==> config.mk <==
export PLATFORM = asap7
export DESIGN_NAME = uart_rx_ctrl
export DESIGN_NICKNAME = d
export VERILOG_FILES = /design/src/rtl/uart_rx_ctrl.sv
export SDC_FILE = /design/constraint.sdc
export NUM_CORES = 1
export LEC_CHECK = 0
export BUFFER_PORTS_ARGS = -buffer_cell BUFx2_ASAP7_75t_R
export CAP_MARGIN = 20
export CORE_MARGIN = 1
export CORE_UTILIZATION = 36
export CORNER = TC
export CTS_CLUSTER_DIAMETER = 50
export DETAILED_ROUTE_END_ITERATION = 7
export MAX_ROUTING_LAYER = M5
export SKIP_LAST_GASP = 1
export SYNTH_ARGS = -nofsm -noshare
export SYNTH_HDL_FRONTEND = slang
export SYNTH_SLANG_ARGS = --single-unit
==> constraint.sdc <==
# times in ps, capacitances in fF
create_clock -name clk -period 445 [get_ports clk]
set_clock_uncertainty 20 [all_clocks]
set_input_delay 44.5 -clock clk [delete_from_list [all_inputs] [get_ports clk]]
set_output_delay 44.5 -clock clk [all_outputs]
set_load 2 [all_outputs]
==> src/rtl/uart_rx_ctrl.sv <==
// UART receive controller: live config with between-frame updates, received-byte FIFO, overflow flag.
// Latency: pushed byte visible on m_valid/m_data 1 cycle after rx_data_valid; config applies 1 cycle after cfg_pending.
// Backpressure: m_valid/m_ready handshake; a byte arriving on a full FIFO with no pop is dropped and sets overflow.
// Optional: define UART_RX_ERR_CNT_EN to add the saturating err_cnt frame-error counter port.
module uart_rx_ctrl #(
  parameter int          DATA_W       = 8,
  parameter int          DEPTH        = 4,
  parameter logic [1:0]  PRESCALE_RST = 2'b01,
  parameter logic        PAR_EN_RST   = 1'b0
) (
  input  logic                     clk,
  input  logic                     rst,
  input  logic                     cfg_wr,
  input  logic [1:0]               cfg_prescale,
  input  logic                     cfg_par_en,
  output logic                     cfg_pending,
  input  logic                     rx_busy,
  output logic [1:0]               rx_prescale,
  output logic                     rx_par_en,
  input  logic [DATA_W-1:0]        rx_data,
  input  logic                     rx_data_valid,
  input  logic                     rx_frame_err,
  output logic [DATA_W-1:0]        m_data,
  output logic                     m_valid,
  input  logic                     m_ready,
  output logic [$clog2(DEPTH):0]   fifo_level,
  output logic                     overflow,
`ifdef UART_RX_ERR_CNT_EN
  output logic [7:0]               err_cnt,
`endif
  input  logic                     ovf_clr
);

  localparam int AW = $clog2(DEPTH);
  localparam logic [AW:0] PTR_ONE = {{AW{1'b0}}, 1'b1};

  // Config shadow / live registers
  logic [1:0] shadow_prescale;
  logic       shadow_par_en;
  logic       apply;

  // Live settings may only move when the receiver is idle and not handing
  // over a byte, so a frame never sees a mix of old and new settings.
  assign apply = cfg_pending && !rx_busy && !rx_data_valid;

  // Shadow capture, pending flag and live update
  always_ff @(posedge clk or negedge rst) begin
    if (!rst) begin
      shadow_prescale <= PRESCALE_RST;
      shadow_par_en   <= PAR_EN_RST;
      cfg_pending     <= 1'b0;
      rx_prescale     <= PRESCALE_RST;
      rx_par_en       <= PAR_EN_RST;
    end else begin
      if (apply) begin
        rx_prescale <= shadow_prescale;
        rx_par_en   <= shadow_par_en;
      end
      // A write on the apply edge lands in the shadow and keeps pending set;
      // the live side takes the value that was in the shadow before it.
      if (cfg_wr) begin
        shadow_prescale <= cfg_prescale;
        shadow_par_en   <= cfg_par_en;
        cfg_pending     <= 1'b1;
      end else if (apply) begin
        cfg_pending <= 1'b0;
      end
    end
  end

  // FIFO pointers carry an extra wrap bit to tell full from empty
  logic [AW:0]       wr_ptr;
  logic [AW:0]       rd_ptr;
  logic [DATA_W-1:0] mem [DEPTH];
  logic              full;
  logic              empty;
  logic              push;
  logic              pop;
  logic              ovf_set;

  assign empty   = (wr_ptr == rd_ptr);
  assign full    = (wr_ptr[AW] != rd_ptr[AW]) && (wr_ptr[AW-1:0] == rd_ptr[AW-1:0]);
  assign pop     = !empty && m_ready;
  assign push    = rx_data_valid && (!full || pop);
  assign ovf_set = rx_data_valid && full && !pop;

  assign m_valid    = !empty;
  assign m_data     = mem[rd_ptr[AW-1:0]];
  assign fifo_level = wr_ptr - rd_ptr;

  // Pointer advance; push and pop may both happen on one edge
  always_ff @(posedge clk or negedge rst) begin
    if (!rst) begin
      wr_ptr <= '0;
      rd_ptr <= '0;
    end else begin
      if (push) wr_ptr <= wr_ptr + PTR_ONE;
      if (pop)  rd_ptr <= rd_ptr + PTR_ONE;
    end
  end

  // Storage write; on full-with-pop the slot being vacated is reused
  always_ff @(posedge clk) begin
    if (push) mem[wr_ptr[AW-1:0]] <= rx_data;
  end

  // Sticky overflow; a new drop outranks a clear in the same cycle
  always_ff @(posedge clk or negedge rst) begin
    if (!rst)          overflow <= 1'b0;
    else if (ovf_set)  overflow <= 1'b1;
    else if (ovf_clr)  overflow <= 1'b0;
  end

`ifdef UART_RX_ERR_CNT_EN
  // Saturating frame-error counter; an error outranks a clear
  always_ff @(posedge clk or negedge rst) begin
    if (!rst) begin
      err_cnt <= 8'd0;
    end else if (rx_frame_err) begin
      if (err_cnt != 8'hFF) err_cnt <= err_cnt + 8'd1;
    end else if (ovf_clr) begin
      err_cnt <= 8'd0;
    end
  end
`else
  // Frame errors need no action when the counter is left out
  logic unused_frame_err;
  assign unused_frame_err = rx_frame_err;
`endif

endmodule
Yosys cells after proc, flatten, opt, wreduce, memory -nomap -nowiden
Memories as Yosys holds them, arrays and structs flattened.
Cells that the tools add are included.
- add/subtract/negate cells: 3
- equal/unequal tests: 3
- multiplexer cells: 6
- reductions and logical operators: 15
- operators by type and width (cell ; count):
    1-bit logical AND ; 7
    3-bit by 1-bit adder with 3-bit output (second input constant) ; 2
    1-bit two-way mux ; 6
    1-bit logical NOT ; 5
    2-bit nonzero test ; 2
    3-bit equality test ; 1
    3-bit subtractor ; 1
    2-bit equality test ; 1
    1-bit logical OR ; 1
    1-bit inequality test ; 1
- bits in registers: 14
- bits in writable memories: 32
- input port bits: 19
- output and inout port bits: 17
- word-level logic and storage cells: 36
- memories kept: 1
- memory list (memory ; words ; bits a word ; read ports ; clocked after memory_dff ; wr ports ; RTL line ; RTL):
    mem ; 4 ; 8 ; 1 ; 0 ; 1 ; 74 ; logic [DATA_W-1:0] mem [DEPTH];

Logic depth before layout (Yosys ltp)
Gate-level depths: netlist of run 1.
- depth in word-level cells: 7
- gate-level depth with buffers: 8
- mapped depth without buffers: 5

Least setup slack after synthesis of run 1
OpenSTA, ideal clock, no wires.
- path type: register to register
- start: reg rd_ptr[1]
- end: mem mem[2][7]
- library setup time: 17.0 ps
- arrival time: 261.0 ps
- required time: 408.0 ps
- setup slack: 147.0 ps
- stages on the path, launching flop included: 8
- buffers on the path: 3
- clock period less this slack: 298.0 ps
- cells stage by stage: DFFASRHQNx1 > BUFx2 > XOR2x2 > OR4x2 > BUFx6f > BUFx12f > AOI21x1 > AO21x2
- cells in the longest elaborated chain, start to end: 7
- elaborated cells on any way between the ends: 10
- those cells by class: eq/ne (2); mux (2); reduce/logical (6)
- RTL lines (item ; RTL line ; RTL):
    start: declaration ; 73 ; logic [AW:0] rd_ptr;
    start signal: assignment ; 98 ; if (pop) rd_ptr <= rd_ptr + PTR_ONE;
    3-bit equality test or 2-bit equality test (tied branches) ; 81, 82 ;
    1-bit logical NOT or 1-bit logical AND (tied branches) ; 83, 82 ;
    1-bit logical AND or 1-bit logical NOT (tied branches) ; 83, 84 ;
    1-bit logical OR * ; 84 ; assign push = rx_data_valid && (!full || pop);
    1-bit logical AND * ; 84 ;
    1-bit two-way mux * ; 104 ; if (push) mem[wr_ptr[AW-1:0]] <= rx_data;
    1-bit two-way mux (implied by the code) * ; 104 ;
    end: declaration ; 74 ;
Mark *: on every way between the ends. The rest lies on a longest branch, timed or not.

Worst setup path after layout of run 1
- start: reg rd_ptr[0]
- end: out fifo_level[1]
- cells in the longest elaborated chain, start to end: 1
- RTL lines (item ; RTL line ; RTL):
    3-bit subtractor ; 89 ; assign fifo_level = wr_ptr - rd_ptr;
    end: declaration ; 26 ; output logic [$clog2(DEPTH):0] fifo_level,
No other way between the ends.

==> impl_metrics.toml, run 1 <==
[pwr]
clockPowerShare = 0.103
power_frac_comb = 0.532
leakage_nw = 29.1
seqPwrFrac = 0.365
powerDensity_nw_per_um2 = 17900
peakVddDrop_mv = 4.49
switching_share = 0.368
power_switching_uw = 262
intPower_uw = 450

[drt]
wl_per_cell_um = 1.64
vias = 2255
ant_nets = 0
first_pass_iters = 3
via_per_inst = 5.92
dr_wl_m4_um = 34
wl_um = 625
wl_m3_um = 301
drt-m2-wl_um = 264
drc = 0
drt-initial-drc-count = 49

[placement]
dp_hpwl_um = 416
gp_congestion = 0.564
place.port_buffers = 34
dp_cells = 348

[setup_path]
crit_type = "flop to output port"
crit_top_cell = "INVx1"
reg2reg_to = "overflow"
worstRegToRegCells = 6
critPathMaxFanout = 12
r2r-start = "rd_ptr[0]"
path_buf_inv = 3
cp-end-kind = "output port"
path_cells = "INVx1 > NAND2x1 > FAx1 > INVx1 > BUFx2"
required_ps = 381
ff2ff_setup_slack_ps = 75
path_delay_family = "flip-flops"
worst_path_largest_cell_delay_ps = 104
start_kind = "flop"
arrival_ps = 347
crit_slowest_cell = "DFFASRHQNx1"

[clock_tree]
cts_root_buf = "BUFx2"
clkLatencyLatePin_ps = 56
htree_num_levels = 2
cts.path.max_buffers = 2
cts.sinks = 46
cts_resized = 0
cts_tree = "done"
path_clk_slew_ps = 42
cts-buffers-inserted = 5

[timing]
setup_violations = 0
finalCritPeriodShare = 0.924
max_freq_mhz = 2430
final-hold-violation-count = 0
fin_setup_tns_ps = 0
worstMarginPinSlew_ps = 123
period_needed_ps = 411
slew_headroom = 0.614
rsz0062_at_grt = "false"
final_max_slew_viol_count = 0

[synth]
yosys.area.top_type_share = 0.277
ys_types = 32
yosys.area.top_type = "DFFHQNx1"
ys_top_cells_by_area = "DFFHQNx1 (28%), DFFASRHQNx1 (16%), AO21x2 (7.3%)"
yosysSeqAreaShare = 0.435
yosys.area_share.simple = 0.157
syn_avg_cell_area_um2 = 0.137
synthXorXnorAreaFrac = 0.0485
synth-seq-cells = 46
syn_area_um2 = 33.7
synthCells = 246
synth_comb_area_leader = "compound AO/OA/AOI/OAI gates"
synthAdderAreaFrac = 0.00606
yosysWarnings = 1
synth_compound_area_frac = 0.252

[finish]
fin_nets = 331
antenna_cells = 0
syn_to_final_growth_pct = 18.0
drive_above_1_share = 0.412
final-instance-count-excl-fill = 381
utilization = 0.437

[hold_path]
whs_path_depth = 3
hold_start = "rx_data[6]"
holdPathEnd = "mem[2][6]"
hold_class = "input pin to flop"

[floorplan]
rows = 35
core-area_um2 = 90.8
ios = 36
die_h_um = 11.7
initial_core_util = 0.371
die_w_um = 11.7
dieArea_um2 = 136

[global_route]
grt_pass1_vias = 2139
grt_max_degree = 36
grt_pass1_wl_um = 1020
grt_overflow = 0
grt_use_total = 0.0768

[flow_run]
cap_viol_max_count = 0

[run_status]
outcome = "completed"
power by group through the flow:
stage          registers [mW]  clock network [mW]  logic [mW]
2_1_floorplan           0.255                   0       0.341
5_1_grt                 0.264              0.0781       0.400
3_3_place_gp            0.266                   0       0.375
3_5_place_dp            0.267                   0       0.377
6_report                0.260              0.0732       0.379
4_1_cts                 0.261              0.0745       0.383
synthesized netlist by cell type:
master,n
DFFHQNx1,32
INVx1,31
AO21x2,24
AO21x1,20
AOI21x1,17
DFFASRHQNx1,14
NOR2x1,13
AND3x1,12
NAND2x1,12
OA21x2,12
OR3x1,11
BUFx2,9
OA211x2,8
XNOR2x2,6
BUFx6f,3
AND2x4,2
AND4x1,2
BUFx10,2
XNOR2x1,2
XOR2x2,2
AND3x2,1
BUFx12f,1
BUFx3,1
BUFx4,1
FAx1,1
INVx3,1
NAND2x2,1
NOR2x2,1
OAI22x1,1
OR2x2,1
OR4x2,1
TIEHIx1,1
cell families after synthesis:
logic type / Yosys count
simple gates: 57
other cells: 1
flops: 46
compound gates: 82
xor+xnor: 10
fa+ha+maj: 1
buf+inv: 49
worst max path at each step:
stage | cells past startpoint | end | slack [ps] | from
detailed placement | 5 | mem[0][1] | 80 | rd_ptr[0]
global placement | 6 | mem[0][0] | 80 | rd_ptr[0]
global route | 5 | fifo_level[1] | 10 | rd_ptr[0]
floorplan | 7 | mem[2][7] | 147 | rd_ptr[1]
finish | 5 | fifo_level[1] | 34 | rd_ptr[0]
CTS | 5 | fifo_level[1] | 27 | rd_ptr[0]
cells in the final DEF (no fill, tap or decap), drive strengths merged:
cell type	synthesis	final
DFFHQN	32	32
AND2	2	2
FA	1	1
OA21	12	12
OA211	8	8
AND3	13	13
OR4	1	1
BUF	17	68
TIEHI	1	14
XNOR2	8	8
DFFASRHQN	14	14
XOR2	2	2
OAI22	1	1
INV	32	33
NAND2	13	13
AO21	44	44
AOI21	17	17
AND4	2	2
OR3	11	11
NOR2	14	14
OR2	1	1
layer usage:
layer  part of all wire  GRT usage  vias up
M7                    0          -        -
M6                    0          -        0
M5                0.040     0.0227        0
M4                0.054     0.0166       28
M3                 0.48      0.116       78
M2                 0.42      0.133     1231
M1                    -          -      918
worst register-to-register path: stages, from the launching register on:
cell and delay (ps):
DFFASRHQNx1 104, XNOR2x1 44, INVx3 13, OR4x2 84, BUFx3 53, OAI22x1 19
BUFx2 21
metrics by stage:
step	setup WS (ps)	cell area, µm²	hold slack (ps)	power [mW]
6_report	33.6	39.7	5.87	0.712
5_1_grt	10.2	39.7	1.93	0.742
4_1_cts	27.1	39.7	1.08	0.718
3_5_place_dp	79.8	37.0	34.0	0.644
3_3_place_gp	79.7	37.0	34.2	0.642
2_1_floorplan	147	34.2	-2.17	0.597
cell type report:
cell class,instances,area [µm²]
clock buffer,6,0.802
tie,14,0.612
multi-input combinational,150,15.6
tap,70,2.04
timing repair buffer,62,4.55
clock inverter,1,0.0437
inverter,32,1.43
fill,480,51.1
sequential,46,14.6
registers in the layout, summed over array words and instances (netlist names):
name,count
cfg_pending,1
mem,32
overflow,1
rd_ptr,3
rx_par_en,1
rx_prescale,2
shadow_par_en,1
shadow_prescale,2
wr_ptr,3
repair_timing:
action	4_1_cts	5_1_grt
setup buffers	0	0
hold endpoints to repair	44	1
hold buffers	25	1
No activity file was read; power rests on OpenSTA's default activity.
==> inputs of run 2 (changes only) <==
--- a/config.mk
+++ b/config.mk
@@ -7,12 +7,15 @@
 export LEC_CHECK = 0
 export BUFFER_PORTS_ARGS = -buffer_cell BUFx2_ASAP7_75t_R
 export CAP_MARGIN = 20
+export CELL_PAD_IN_SITES_DETAIL_PLACEMENT = 0
+export CELL_PAD_IN_SITES_GLOBAL_PLACEMENT = 1
 export CORE_MARGIN = 1
 export CORE_UTILIZATION = 36
 export CORNER = TC
 export CTS_CLUSTER_DIAMETER = 50
 export DETAILED_ROUTE_END_ITERATION = 7
 export MAX_ROUTING_LAYER = M5
+export PLACE_DENSITY_LB_ADDON = 0.1
 export SKIP_LAST_GASP = 1
 export SYNTH_ARGS = -nofsm -noshare
 export SYNTH_HDL_FRONTEND = slang
==> impl_metrics.toml, run 2 (synthesis gave the netlist of run 1 again) <==
[run_status]
outcome = "completed"

[setup_path]
crit_top_cell = "INVx1"
cp-end-kind = "output port"
path_cells = "INVx1 > NAND2x1 > FAx1 > INVx1 > BUFx2"
required_ps = 381
crit_type = "flop to output port"
arrival_ps = 352
crit_slowest_cell = "DFFASRHQNx1"
ff2ff_setup_slack_ps = 83
path_buf_inv = 3
start_kind = "flop"
critPathMaxFanout = 12
worst_path_largest_cell_delay_ps = 105
path_delay_family = "flip-flops"

[clock_tree]
cts.path.max_buffers = 2
clkLatencyLatePin_ps = 56
htree_num_levels = 2
cts_tree = "done"
cts.sinks = 46
path_clk_slew_ps = 43
cts_root_buf = "BUFx2"
cts-buffers-inserted = 5

[finish]
layout_common_cells = "BUFx2 (65), INVx1 (32), DFFHQNx1 (32)"
layout.cells.most_common = "BUFx2"
fin_nets = 331
largest_reg_flops = 32
n_fill_cell = 493
syn_to_final_growth_pct = 17.8
drive_above_1_share = 0.413
antenna_cells = 0
fin_area_um2 = 39.7

[timing]
finalCritPeriodShare = 0.936
final-hold-violation-count = 0
holdWs_ps = 5.64
worstMarginPinSlew_ps = 113
slew_headroom = 0.648
worst_slack_ps = 28.3
period_needed_ps = 417
rsz0062_at_grt = "false"
final_max_slew_viol_count = 0
max_freq_mhz = 2400
fin_setup_tns_ps = 0
setup_violations = 0

[floorplan]
die_h_um = 11.7
die_w_um = 11.7
rows = 35
ios = 36
initial_core_util = 0.371
dieArea_um2 = 136
core-area_um2 = 90.8

[global_route]
grt_pass1_vias = 2167
grt_use_total = 0.0782
grt_max_degree = 36
grt_overflow = 0
grt_pass1_wl_um = 1030

[pwr]
leakage_nw = 29.0
powerDensity_nw_per_um2 = 17800
peakVddDrop_mv = 3.88

[drt]
drt-initial-drc-count = 38
vias = 2221
wl_per_cell_um = 1.68
wl_um = 642
via_per_inst = 5.81
ant_nets = 0
first_pass_iters = 2
drc = 0

[placement]
placed_area_um2 = 37.0
dp_hpwl_um = 443
gp_congestion = 0.533
pre_cts_slack_ps = 82.0
place.port_buffers = 34

[flow_run]
cap_viol_max_count = 0

[hold_path]
hold_class = "input pin to flop"
[run 2: metal layers]
layer | wire (µm) | up-vias | track usage
M1 | - | 921 | -
M2 | 288 | 1218 | 0.140
M3 | 305 | 56 | 0.117
M4 | 24 | 26 | 0.0192
M5 | 23 | 0 | 0.0165
M6 | 0 | 0 | -
M7 | 0 | - | -
[run 2: worst register-to-register path: stages (launching register included)]
cell	delay (ps)
DFFASRHQNx1	105
XNOR2x1	45
INVx3	13
OR4x2	74
BUFx6f	48
AND2x4	34
AO21x2	27
[run 2: final cells by class]
cell class / instances / area [µm²] / share of cell area
multi-input combinational: 150 / 15.6 / 0.394
sequential: 46 / 14.6 / 0.369
timing repair buffer: 62 / 4.61 / 0.116
tap: 70 / 2.04 / 0.0515
inverter: 32 / 1.43 / 0.0360
clock buffer: 7 / 0.685 / 0.0173
tie: 14 / 0.612 / 0.0154
clock inverter: 1 / 0.0437 / 0.00110
[run 2: timing repair]
| action | 4_1_cts | 5_1_grt |
|---|---|---|
| setup buffers | 0 | 0 |
| endpoints found under the setup margin | 0 | 0 |
| gates resized for setup | 0 | 0 |
| endpoints found under the hold margin | 41 | 1 |
| hold buffers | 25 | 1 |
[run 2: worst paths after layout]
| kind | start | to | depth (start not counted) |
|---|---|---|---|
| hold reg to reg | mem[3][0] | mem[3][0] | 2 |
| setup / recovery | rd_ptr[0] | fifo_level[1] | 5 |
| setup reg to reg | rd_ptr[0] | mem[2][7] | 6 |
| hold / removal | rx_data[6] | mem[2][6] | 3 |
| min in group asynchronous | rst | shadow_par_en | 4 |
| max in group asynchronous | rst | rx_prescale[0] | 4 |
[run 2: metrics by stage]
step | std cells | util | power (mW)
3_5_place_dp | 348 | 0.408 | 0.647
5_1_grt | 382 | 0.437 | 0.735
6_report | 382 | 0.437 | 0.704
2_1_floorplan | 259 | - | 0.597
4_1_cts | 381 | 0.436 | 0.711
3_3_place_gp | 348 | 0.408 | 0.644
[run 2: where the power goes]
group          leakage (nW)  internal, mW  switching [mW]
logic                  18.3         0.201           0.179
registers              9.85         0.216          0.0442
clock network         0.810        0.0254          0.0389
==> inputs of run 3 (changes only) <==
--- a/config.mk
+++ b/config.mk
@@ -5,12 +5,12 @@
 export SDC_FILE = /design/constraint.sdc
 export NUM_CORES = 1
 export LEC_CHECK = 0
-export BUFFER_PORTS_ARGS = -buffer_cell BUFx2_ASAP7_75t_R
+export BUFFER_PORTS_ARGS = -buffer_cell BUFx4_ASAP7_75t_R
 export CAP_MARGIN = 20
 export CELL_PAD_IN_SITES_DETAIL_PLACEMENT = 0
 export CELL_PAD_IN_SITES_GLOBAL_PLACEMENT = 1
 export CORE_MARGIN = 1
-export CORE_UTILIZATION = 36
+export CORE_UTILIZATION = 40
 export CORNER = TC
 export CTS_CLUSTER_DIAMETER = 50
 export DETAILED_ROUTE_END_ITERATION = 7
==> impl_metrics.toml, run 3 (synthesis gave the netlist of run 1 again) <==
[pwr]
leakage_nw = 30.8
clockPowerShare = 0.104
powerDensity_nw_per_um2 = 18400
power_frac_comb = 0.547
peakVddDrop_mv = 3.87
switching_share = 0.357
power_switching_uw = 265
intPower_uw = 478
p_total_uw = 743
seqPwrFrac = 0.350

[clock_tree]
cts.path.max_buffers = 2
cts_tree = "done"
cts-buffers-inserted = 5
htree_num_levels = 2
cts_root_buf = "BUFx2"
clkLatencyLatePin_ps = 55
cts.sinks = 46
path_clk_slew_ps = 41

[drt]
drt-initial-drc-count = 66
drt-m2-wl_um = 274
top_layer = "M5"
first_pass_iters = 2
vias = 2215
dr_wl_m4_um = 36
drc = 0
ant_nets = 0
wl_m3_um = 300
wl_per_cell_um = 1.70
via_per_inst = 5.92
wl_um = 636

[placement]
gp_congestion = 0.532
pre_cts_slack_ps = 78.6
place.port_buffers = 34
dp_hpwl_um = 427

[setup_path]
required_ps = 381
start_kind = "flop"
arrival_ps = 335
cp-end-kind = "output port"
critPathMaxFanout = 12
crit_type = "flop to output port"

[timing]
worstMarginPinSlew_ps = 110
finalCritPeriodShare = 0.897
final_max_slew_viol_count = 0
slew_headroom = 0.658
max_freq_mhz = 2510
period_needed_ps = 399
setup_violations = 0
worst_slack_ps = 45.8
fin_setup_tns_ps = 0
holdWs_ps = 3.01
rsz0062_at_grt = "false"
final-hold-violation-count = 0

[finish]
drive_above_1_share = 0.412
layout.cells.most_common = "BUFx4"
largest_reg_flops = 32
layout_common_cells = "BUFx4 (34), DFFHQNx1 (32), INVx1 (30)"
fin_nets = 327
syn_to_final_growth_pct = 20.1
antenna_cells = 0

[floorplan]
initial_core_util = 0.414
die_w_um = 11.2
rows = 33
die_h_um = 11.2
ios = 36
dieArea_um2 = 125
core-area_um2 = 81.3

[hold_path]
hold_class = "input pin to asynchronous set/reset pin"

[global_route]
grt_pass1_vias = 2130
grt_max_degree = 22
grt_overflow = 0
grt_use_total = 0.0862
grt_pass1_wl_um = 1020

[run_status]
outcome = "completed"

[flow_run]
cap_viol_max_count = 0
==> run 3: cell count changes in the layout (fill, tap and decap cells not counted) <==
| cell | delta |
|---|---|
| BUFx2 | -38 |
| BUFx4 | +34 |
| BUFx3 | +2 |
| INVx1 | -2 |
| BUFx10 | -1 |
| BUFx24 | +1 |
| BUFx4f | -1 |
| BUFx6f | -1 |
| INVx2 | +1 |
| INVx3 | +1 |
==> run 3: area by class of cell <==
class / count / area (µm²)
Clock inverter: 1 / 0.0729
Multi-Input combinational cell: 150 / 15.6
Clock buffer: 7 / 0.875
Timing Repair Buffer: 58 / 5.26
Fill cell: 475 / 40.9
Tie cell: 14 / 0.612
Inverter: 32 / 1.44
Sequential cell: 46 / 14.6
Tap cell: 66 / 1.92
==> run 3: power groups by stage <==
stage / clock network, mW / logic (mW) / registers (mW)
floorplan: 0 / 0.341 / 0.255
global placement: 0 / 0.404 / 0.266
detailed placement: 0 / 0.405 / 0.266
CTS: 0.0788 / 0.410 / 0.260
global route: 0.0816 / 0.427 / 0.264
finish: 0.0771 / 0.406 / 0.260
==> run 3: per-stage QoR <==
stage	utilization	std cells	cell area, µm²
3_5_place_dp	0.467	345	38.0
3_3_place_gp	0.467	345	38.0
6_report	0.497	374	40.4
5_1_grt	0.497	374	40.4
2_1_floorplan	-	259	34.2
4_1_cts	0.497	374	40.4
==> run 3: worst max-delay path: stages (launching register included) <==
cell and delay (ps):
DFFASRHQNx1 108, INVx2 47, NAND2x1 31, FAx1 50, INVx1 14, BUFx4 26
==> run 3: metal layers <==
layer / global-route usage / up-vias
M5: 0.0223 / 0
M2: 0.151 / 1195
M7: - / -
M6: - / 0
M3: 0.130 / 83
M1: - / 912
M4: 0.0198 / 25
==> run 3: final timing paths <==
path	from	end	slack, ps	cells after the start
max in group asynchronous	rst	rx_prescale[0]	358	3
worst min register to register	mem[3][1]	mem[3][1]	46	2
worst max register to register	rd_ptr[0]	overflow	74	6
worst max-delay path	rd_ptr[0]	fifo_level[1]	46	5
min in group clk	m_ready	rd_ptr[0]	9	4
worst min-delay path	rst	shadow_prescale[1]	3	3
==> run 3: what timing repair did <==
item | in CTS | in global routing
hold endpoints to repair | 36 | 0
setup endpoints to repair | 0 | 1
hold buffers | 21 | 0
gates resized for setup | 0 | 1
setup buffers | 0 | 0
